==> src/rtl/hamming_pkg.sv <==
// Shared definitions for the streaming Hamming decoder: position maps, parity sizing, decode status.
// HAMMING_SECDED_EN widens the codeword by one overall-parity bit.
package hamming_pkg;

`ifdef HAMMING_SECDED_EN
  localparam int SECDED_W = 1;
`else
  localparam int SECDED_W = 0;
`endif

  typedef enum logic [1:0] {
    DEC_CLEAN     = 2'd0,
    DEC_CORRECTED = 2'd1,
    DEC_UNCORR    = 2'd2
  } decodeStatus_t;

  function automatic logic is_pow2(input int p);
    return (p > 0) && ((p & (p - 1)) == 0);
  endfunction

  // Payload bit k lives at the k-th Hamming position that is not a power of two (k=0 -> position 3).
  function automatic int data_pos(input int k);
    int pos;
    int seen;
    pos  = 0;
    seen = 0;
    for (int p = 3; p <= 2 * k + 8; p++) begin
      if (pos == 0 && !is_pow2(p)) begin
        if (seen == k) pos = p;
        seen++;
      end
    end
    return pos;
  endfunction

  function automatic int min_par_w(input int dataW);
    int r;
    r = 0;
    for (int c = 1; c < 31; c++) begin
      if (r == 0 && (1 << c) >= dataW + c + 1) r = c;
    end
    return r;
  endfunction

endpackage

==> src/rtl/hamming_syndrome.sv <==
// Combinational syndrome generator: even-parity check over Hamming positions 1..CODE_W.
// With HAMMING_SECDED_EN it also reports the XOR of every codeword bit.
module hamming_syndrome
  import hamming_pkg::*;
#(
  parameter int DATA_W = 8,
  parameter int PAR_W  = 4
) (
  input  logic [DATA_W+PAR_W+SECDED_W-1:0] code,
`ifdef HAMMING_SECDED_EN
  output logic                             overall,
`endif
  output logic [PAR_W-1:0]                 syndrome
);

  localparam int CODE_W = DATA_W + PAR_W;

  // Syndrome bit j covers every position whose index has bit j set.
  always_comb begin
    syndrome = '0;
    for (int j = 0; j < PAR_W; j++) begin
      for (int p = 1; p <= CODE_W; p++) begin
        if (((p >> j) & 1) == 1) syndrome[j] = syndrome[j] ^ code[p-1];
      end
    end
  end

`ifdef HAMMING_SECDED_EN
  assign overall = ^code;
`endif

endmodule

==> src/rtl/hamming_stream_decoder.sv <==
// Two-stage valid/ready Hamming SEC decoder with saturating corrected/uncorrectable counters.
// Define HAMMING_SECDED_EN to add overall parity and double-error detection (SECDED).
module hamming_stream_decoder
  import hamming_pkg::*;
#(
  parameter int DATA_W = 8,
  parameter int PAR_W  = 4,
  parameter int CNT_W  = 16
) (
  input  logic                             clk,
  input  logic                             rst_n,
  input  logic                             in_valid,
  output logic                             in_ready,
  input  logic [DATA_W+PAR_W+SECDED_W-1:0] in_code,
  output logic                             out_valid,
  input  logic                             out_ready,
  output logic [DATA_W-1:0]                out_data,
  output logic [PAR_W-1:0]                 out_syndrome,
  output logic                             out_corrected,
  output logic                             out_uncorr,
  input  logic                             clr_cnt,
  output logic [CNT_W-1:0]                 cnt_corr,
  output logic [CNT_W-1:0]                 cnt_uncorr
);

  localparam int CODE_W = DATA_W + PAR_W;
  localparam logic [PAR_W-1:0] MAX_POS = PAR_W'(CODE_W);

  if (PAR_W < min_par_w(DATA_W)) begin : gParCheck
    $error("hamming_stream_decoder: PAR_W too small for DATA_W");
  end

  logic                s1Valid;
  logic [CODE_W-1:0]   s1Code;
  logic [PAR_W-1:0]    s1Syn;
  logic [PAR_W-1:0]    synComb;
  logic                s2Advance;
  logic                deliver;
  logic                synInRange;
  decodeStatus_t       status;
  logic [CODE_W-1:0]   flipMask;
  logic [CODE_W-1:0]   fixedCode;
  logic [DATA_W-1:0]   decData;
`ifdef HAMMING_SECDED_EN
  logic                s1Overall;
  logic                overallComb;
`endif

  assign s2Advance = !out_valid || out_ready;
  assign in_ready  = !s1Valid || s2Advance;
  assign deliver   = out_valid && out_ready;

  hamming_syndrome #(
    .DATA_W (DATA_W),
    .PAR_W  (PAR_W)
  ) uSyndrome (
    .code     (in_code),
`ifdef HAMMING_SECDED_EN
    .overall  (overallComb),
`endif
    .syndrome (synComb)
  );

  // Stage 1 captures the raw code and its syndrome; it only moves when stage 2 can take its word.
  always_ff @(posedge clk or negedge rst_n) begin
    if (!rst_n) begin
      s1Valid   <= 1'b0;
      s1Code    <= '0;
      s1Syn     <= '0;
`ifdef HAMMING_SECDED_EN
      s1Overall <= 1'b0;
`endif
    end else if (in_ready) begin
      s1Valid <= in_valid;
      if (in_valid) begin
        s1Code    <= in_code[CODE_W-1:0];
        s1Syn     <= synComb;
`ifdef HAMMING_SECDED_EN
        s1Overall <= overallComb;
`endif
      end
    end
  end

  // Classify the word, then flip only the position the syndrome names when it is correctable.
  always_comb begin
    synInRange = (s1Syn != '0) && (s1Syn <= MAX_POS);
    status     = DEC_CLEAN;
`ifdef HAMMING_SECDED_EN
    if (s1Syn != '0) begin
      status = (s1Overall && synInRange) ? DEC_CORRECTED : DEC_UNCORR;
    end else if (s1Overall) begin
      status = DEC_CORRECTED;
    end
`else
    if (s1Syn != '0) begin
      status = synInRange ? DEC_CORRECTED : DEC_UNCORR;
    end
`endif
    flipMask = '0;
    for (int p = 1; p <= CODE_W; p++) begin
      if (status == DEC_CORRECTED && s1Syn == PAR_W'(p)) flipMask[p-1] = 1'b1;
    end
    fixedCode = s1Code ^ flipMask;
  end

  for (genvar k = 0; k < DATA_W; k++) begin : gExtract
    assign decData[k] = fixedCode[data_pos(k)-1];
  end

  // Stage 2 is the output register; it holds everything while the consumer stalls.
  always_ff @(posedge clk or negedge rst_n) begin
    if (!rst_n) begin
      out_valid     <= 1'b0;
      out_data      <= '0;
      out_syndrome  <= '0;
      out_corrected <= 1'b0;
      out_uncorr    <= 1'b0;
    end else if (s2Advance) begin
      out_valid <= s1Valid;
      if (s1Valid) begin
        out_data      <= decData;
        out_syndrome  <= s1Syn;
        out_corrected <= (status == DEC_CORRECTED);
        out_uncorr    <= (status == DEC_UNCORR);
      end
    end
  end

  // Counters track delivered words only; a clear in the same cycle beats the increment.
  always_ff @(posedge clk or negedge rst_n) begin
    if (!rst_n) begin
      cnt_corr   <= '0;
      cnt_uncorr <= '0;
    end else if (clr_cnt) begin
      cnt_corr   <= '0;
      cnt_uncorr <= '0;
    end else if (deliver) begin
      if (out_corrected && cnt_corr != '1) cnt_corr <= cnt_corr + CNT_W'(1);
      if (out_uncorr && cnt_uncorr != '1) cnt_uncorr <= cnt_uncorr + CNT_W'(1);
    end
  end

endmodule

==> config.mk <==
export PLATFORM = asap7
export DESIGN_NAME = hamming_stream_decoder
export DESIGN_NICKNAME = d
export VERILOG_FILES = /design/src/rtl/hamming_pkg.sv /design/src/rtl/hamming_syndrome.sv /design/src/rtl/hamming_stream_decoder.sv
export SDC_FILE = /design/constraint.sdc
export NUM_CORES = 1
export LEC_CHECK = 0
export BUFFER_PORTS_ARGS = -buffer_cell BUFx2_ASAP7_75t_R
export CORE_UTILIZATION = 40
export CORNER = WC
export CTS_BUF_LIST = BUFx8_ASAP7_75t_R
export DETAILED_ROUTE_END_ITERATION = 12
export SETUP_SLACK_MARGIN = 2.0
export SLEW_MARGIN = 30
export SYNTH_ARGS = -nofsm -noshare
export SYNTH_HDL_FRONTEND = slang
export SYNTH_SLANG_ARGS = --single-unit
==> constraint.sdc <==
# times in ps, capacitances in fF
create_clock -name clk -period 713 [get_ports clk]
set_input_delay 35.65 -clock clk [delete_from_list [all_inputs] [get_ports clk]]
set_output_delay 35.65 -clock clk [all_outputs]
set_load 3 [all_outputs]
==> impl_results.md, run 1 <==
* Vias at about 3400
* Row Count at 41
* Status: finished clean
* Routed WL per cell at approximately 1.6 um
* Final setup fails at 0
* CTS H-Tree Depth at 3
* Routed Antenna Nets at 0
* DRC at 0
* Initial core utilization at slightly above 40%
* Slew @ Worst Pin at between 150 and 200 ps
* Leakage at slightly above 600 nW
* M2 WL at 368 um
* Peak Freq at 2270 MHz
* Layout Nets at just under 500
* Leading cell type in the layout, fill and taps excluded: BUFx2
* GPL Wtd Cong at roughly 0.52
* Total GRT Usage at 6.70%
* Final instance count without filler cells at 557
* Endpoint class of the critical path: register
* Cts bufs inserted at 9
* Most frequent cells in the layout: BUFx2 (74), DFFASRHQNx1 (60), TIEHIx1 (60)
* Post-route setup TNS at 0 ps
* Filler Cell Count at 699
* CP arrival at 484 ps
* Drt first pass iters at 2
* Gr ovfl total at 0
* RSZ-0062 raised after global routing: false
* Multi-input logic area at 22.7 sq um
* Fin. Hold Viols at 0
* M4 Wirelength at roughly 66 um
* Min Tclk post-route at 440 ps
* Syn Inst Count at ~350
* Core area at about 120 sq um
* Layout overhead on the synthesized area at 21.3%
* Vias per cell at 6.13
* Fraction of layout instances using a drive strength above 1 at 36.0%
* Vias in the first global route at about 3200
* Top_reg_cell synth: DFFASRHQNx1
* Die width at 13.2 um
* Starting DRT DRC Count at 61
* WS Path Type: reg2reg
* PwrDens at 3330 nW/um^2
* Post-Syn Area at between 40 and 50 sq um
* Skew-Pair Late Insertion Delay at between 70 and 80 ps
* Rel. slew slack at 39.4%
* Average cell area after synthesis at between 0.1 and 0.15 sq um
* Root Buffer: BUFx8
* Setup bufs post-CTS at 0
* Cts hold-fix bufs at 10
* Placed cells at 532
* Synth async-reset ratio at 100%
* Detailed placement HPWL at between 600 and 700 um
* Synth cell types at 30
* CTS tree: done
* Largest net degree at the start of global routing at 33
* Die area at 173 sq um
* M3 wire length at 439 um
* Seq/Total Area, Yosys at 45.6%
* FF/Latch Area at 22.7 sq um
* Worst Hold Class: in2reg
* Required @ worst endpoint at approximately 760 ps
* IR drop worst, VDD at 1480 uV
* Startpoint Class: register
* Input/output buffers at 64
* Max clock buf depth at 2
* First-pass GRT wire length at 1520 um
* Synth Warn # at 1
* Max-Cap Viols at 0
* Maximum fanout along the worst path at 7
* Routed wire length at 910 um
* Fin. max-slew vios at 0
* Fin crit share at between 60% and 70%
* IO Pins at 65
* Cts repair resizes at 0
* Die Span Y at 13.2 um
* Sink Count at 60
* Worst-path clk slew at about 20 ps
* Synthesized flop and latch total at 60
* Clock Skew at between 4 and 5 ps
* Diodes inserted at 0
power breakdown:
part / leakage [nW] / switching (W) / internal [W]
logic: 456 / 0.0000286 / 0.0000282
clock network: 38.4 / 0.0000279 / 0.0000417
registers: 125 / 0.00000788 / 0.0000668
total: 620 / 0.0000644 / 0.000137
path summary, 6_finish.rpt:
kind / from / endpoint / slack [ps] / cells after the start
worst max register to register: cnt_uncorr[0] / cnt_uncorr[14] / 273 / 5
worst max-delay path: cnt_uncorr[0] / cnt_uncorr[14] / 273 / 5
min in group asynchronous: rst_n / cnt_corr[13] / 3 / 2
max in group asynchronous: rst_n / cnt_uncorr[4] / 528 / 3
worst min-delay path: in_code[4] / s1Code[4] / 0.4 / 2
worst min register to register: cnt_corr[15] / cnt_corr[15] / 92 / 1
Yosys cell counts, types with 2 or more instances:
cell | instances | area share (%)
OA21x2 | 12 | 2.5
AND2x2 | 18 | 3.2
OAI21x1 | 14 | 3.3
OR4x2 | 3 | 0.70
NOR3x1 | 3 | 0.96
AND4x1 | 6 | 1.2
NOR2x1 | 17 | 3.0
OR4x1 | 6 | 1.2
AOI21x1 | 4 | 0.94
AND3x1 | 11 | 1.9
NAND2x1 | 7 | 1.2
OR5x1 | 7 | 1.6
BUFx6f | 5 | 1.5
OR2x2 | 4 | 0.70
OR2x4 | 3 | 0.70
AO21x1 | 25 | 4.4
OA211x2 | 9 | 2.1
XOR2x2 | 2 | 0.64
DFFASRHQNx1 | 60 | 46
BUFx2 | 14 | 2.0
AOI211x1 | 3 | 1.1
INVx1 | 55 | 4.8
XNOR2x2 | 29 | 9.3
OR3x1 | 24 | 4.2
per-layer routing:
metal | vias up | share of wire, % | global-route usage (%)
M1 | 1326 | - | -
M4 | 43 | 7.3 | 2.20
M3 | 156 | 48 | 12.8
M5 | 0 | 3.8 | 2.87
M2 | 1889 | 40 | 15.1
M7 | - | 0 | 0
M6 | 0 | 0 | 0
sequential cells by signal, indices dropped and copies added, names as in the netlist, 4 cells and up:
| signal | count |
|---|---|
| cnt_corr | 16 |
| out_syndrome | 4 |
| s1Code | 8 |
| out_data | 8 |
| cnt_uncorr | 16 |
| s1Syn | 4 |
through the flow:
step / util [%] / hold slack [ps] / worst slack (ps) / area [sq um] / power, W
2_1_floorplan: - / 7.40 / 294 / 52.5 / 0.000121
5_1_grt: 49.1 / 0.343 / 267 / 60.5 / 0.000210
4_1_cts: 49.1 / 0.00254 / 274 / 60.5 / 0.000203
3_3_place_gp: 46.8 / 65.3 / 279 / 57.6 / 0.000133
6_report: 49.1 / 0.405 / 273 / 60.5 / 0.000202
3_5_place_dp: 46.8 / 66.3 / 275 / 57.7 / 0.000133
worst max-delay path, stage by stage (launching register included):
cell and delay [ps]:
DFFASRHQNx1 129, OR4x2 102, NOR2x2 29, AND3x1 54, AND5x1 65, OR2x2 30
cell type report:
type	instances	share of cell area [%]
flip-flops and latches	60	37.6
multi-input cells	210	37.6
inverters	55	4.00
well taps	82	3.95
repair buffers	75	9.06
clock inverters	4	0.337
clock buffers	11	3.18
tie cells	60	4.34
kinds of logic after synthesis:
group | Yosys count | synth area share [%]
AOI/OAI and AO/OA | 68 | 14.4
xor gates and xnor gates | 31 | 9.97
buffers and inverters | 76 | 8.74
DFF | 60 | 45.6
other | 1 | 0.0877
and+or+nand+nor | 111 | 21.2
No activity file was read; power rests on OpenSTA's default activity.
==> inputs of run 2 (changes only) <==
clock period = 410 ps   (was 713 ps; I/O delays follow)
==> run 2 against run 1 <==
Effect of this change: non-clock buffer count grew 50; clock power grew 71%; maximum frequency grew 8.5%; routed wire length grew 6.9%; highest routed layer unchanged; clock skew shrank 0.29 ps; die area is the same; total power grew 75%; utilization grew 3.2 points; critical endpoint is now cnt_corr[9]; sequential cell count is the same.
==> impl_results.md, run 2 (same netlist as run 1, synthesis figures left out) <==
* Status: finished clean
* RSZ-0062 raised after global routing: true
* Multi-input logic area at 22.9 sq um (+0.90%)
* Largest registers: cnt_corr (16), cnt_uncorr (16)
* Setup crit start: cnt_corr[0]
* Largest net degree at the start of global routing at 35 (+6.1%)
* First-pass GRT wire length at 1610 um (+5.9%)
* Routed Antenna Nets at 0 (unchanged)
* Startpoint Class: register
* Routed wire length at 973 um (+6.9%)
* Total GRT Usage at 7.12% (+0.41 points)
* Routed WL per cell at 1.60 um (-2.2%)
* Detailed placement HPWL at 731 um (+7.0%)
* Initial core utilization at 40.5% (unchanged)
* Diodes inserted at 0 (unchanged)
* Leading cell type in the layout, fill and taps excluded: BUFx2
* Maximum fanout along the worst path at 5 (-2)
* PwrDens at 5480 nW/um^2 (+64%)
* Reg2reg start: cnt_corr[0]
* Worst Hold Class: in2async
* Die width at 13.2 um (unchanged)
* Max clock buf depth at 2 (unchanged)
* Min Tclk post-route at 406 ps (-34.5 ps)
* Final instance count without filler cells at 609 (+9.3%)
* Filler Cell Count at 674 (-3.6%)
* Crit-path slowest cell: DFFASRHQNx1
* Layout overhead on the synthesized area at 29.3%
* Row Count at 41 (unchanged)
* Combinational share of power at 30.2% (+1.8 points)
* Fraction of layout instances using a drive strength above 1 at 42.1% (+6.1 points)
* Final setup fails at 0 (unchanged)
* Gr ovfl total at 0 (unchanged)
* WS Path Type: reg2reg
* Sequential Power Share at 36.1% (-1.0 points)
* Max-Cap Viols at 0 (unchanged)
* Placed cell areas at 60.9 sq um (+5.6%)
* Int Pwr at 0.000237 W (+73%)
* Endpoint class of the critical path: register
* IO Pins at 65 (unchanged)
* Layout Nets at 539 (+10%)
* Fin. Hold Viols at 0 (unchanged)
* Power Total at 0.000353 W (+75%)
* Drt first pass iters at 2 (unchanged)
* Input/output buffers at 64 (unchanged)
* Worst-path cell chain: OR3x1, OR3x1, OR4x1, XNOR2x2, AND2x2
* Sw Ratio at 32.8% (+0.92 points)
* Fin crit share at 98.9% (+37 points)
* Clock Skew at 3.83 ps (-0.293 ps)
* Most frequent cell on the critical path: OR3x1
* Buf+Inv Stages, Crit Path at 0 (unchanged)
* Slew @ Worst Pin at 164 ps (-30.5 ps)
* Vias per cell at 5.95 (-2.9%)
* Max stage delay on crit path at 92 ps (-37 ps)
* Root Buffer: BUFx8
* Worst-path clk slew at 22 ps (+2 ps)
* Core area at 123 sq um (unchanged)
* Cts bufs inserted at 9 (unchanged)
* CP arrival at 450 ps (-34 ps)
* Sink Count at 60 (unchanged)
* Most frequent cells in the layout: BUFx2 (121), DFFASRHQNx1 (60), TIEHIx1 (60)
* IR drop worst, VDD at 3120 uV (+110%)
* Leakage at 697 nW (+12%)
* FF/Latch Area at 22.7 sq um (unchanged)
* Post-route setup TNS at 0 ps (unchanged)
* DRC at 0 (unchanged)
* Fin. max-slew vios at 0 (unchanged)
* Design Area, Final at 64.5 sq um (+6.6%)
* Rel. slew slack at 48.9% (+9.5 points)
* Vias in the first global route at 3413 (+7.0%)
* Placed cells at 575 (+8.1%)
* CTS tree: done
* Starting DRT DRC Count at 88 (+44%)
* Peak Freq at 2470 MHz (+8.5%)
* CTS H-Tree Depth at 3 (unchanged)
* Largest delay share family, worst path: simple AND/OR/NAND/NOR gates
* Vias at 3625 (+6.2%)
* Net switching power at 0.000116 W (+80%)
* Required @ worst endpoint at 454 ps (-303 ps)
* Final core occ at 52.4% (+3.2 points)
* Die area at 173 sq um (unchanged)
* Skew-Pair Late Insertion Delay at 75 ps (about the same)
* Die Span Y at 13.2 um (unchanged)
* GPL Wtd Cong at 0.507 (-2.9%)
* Clk pwr share at 33.7% (-0.8 points)
run 2: tightest hold or removal path, delay by kind of cell:
family   cells  cell delay (ps)
buf+inv      3               98
run 2: area by class of cell:
type	instances	area share, %
Multi-Input combinational cell	211	35.6
Sequential cell	60	35.3
Timing Repair Buffer	125	14.4
Tie cell	60	4.07
Inverter	55	3.73
Tap cell	82	3.71
Clock buffer	10	2.71
Clock inverter	6	0.588
run 2: stage by stage:
| step | setup slack, ps | hold slack [ps] |
|---|---|---|
| after CTS | 3.70 | 3.40 |
| after detailed placement | 7.54 | 51.8 |
| after global placement | 12.7 | 51.4 |
| after floorplan | -8.24 | -7.75 |
| after global routing | -4.19 | 1.12 |
| final | 4.34 | 1.46 |
run 2: path summary, 6_finish.rpt:
path	to	slack, ps	depth (start not counted)
worst min-delay path	out_uncorr	1	3
worst min register to register	out_syndrome[2]	107	2
max in group asynchronous	out_data[1]	344	3
worst max-delay path	cnt_corr[9]	4	5
min in group clk	s1Code[9]	6	3
worst max register to register	cnt_corr[9]	4	5
run 2: timing repair:
action | in CTS | in global routing
endpoints found under the hold margin | 44 | 0
hold buffers | 14 | 0
setup buffers | 0 | 3
endpoints found under the setup margin | 0 | 13
gates resized for setup | 0 | 2
run 2: power groups by stage:
stage / combinational [W] / clock [W] / sequential [W]
6_report: 0.000107 / 0.000119 / 0.000128
5_1_grt: 0.000112 / 0.000127 / 0.000129
4_1_cts: 0.000106 / 0.000122 / 0.000128
3_5_place_dp: 0.000104 / 0 / 0.000130
3_3_place_gp: 0.000104 / 0 / 0.000130
2_1_floorplan: 0.0000828 / 0 / 0.000127
run 2: per-layer routing:
layer  GRT usage, %  wire (um)  vias to the layer above
M1                -          -                     1431
M7                0          0                        -
M3             13.8        476                      172
M6                0          0                        0
M2             15.9        394                     1979
M5             3.04         35                        0
M4             2.38         65                       43
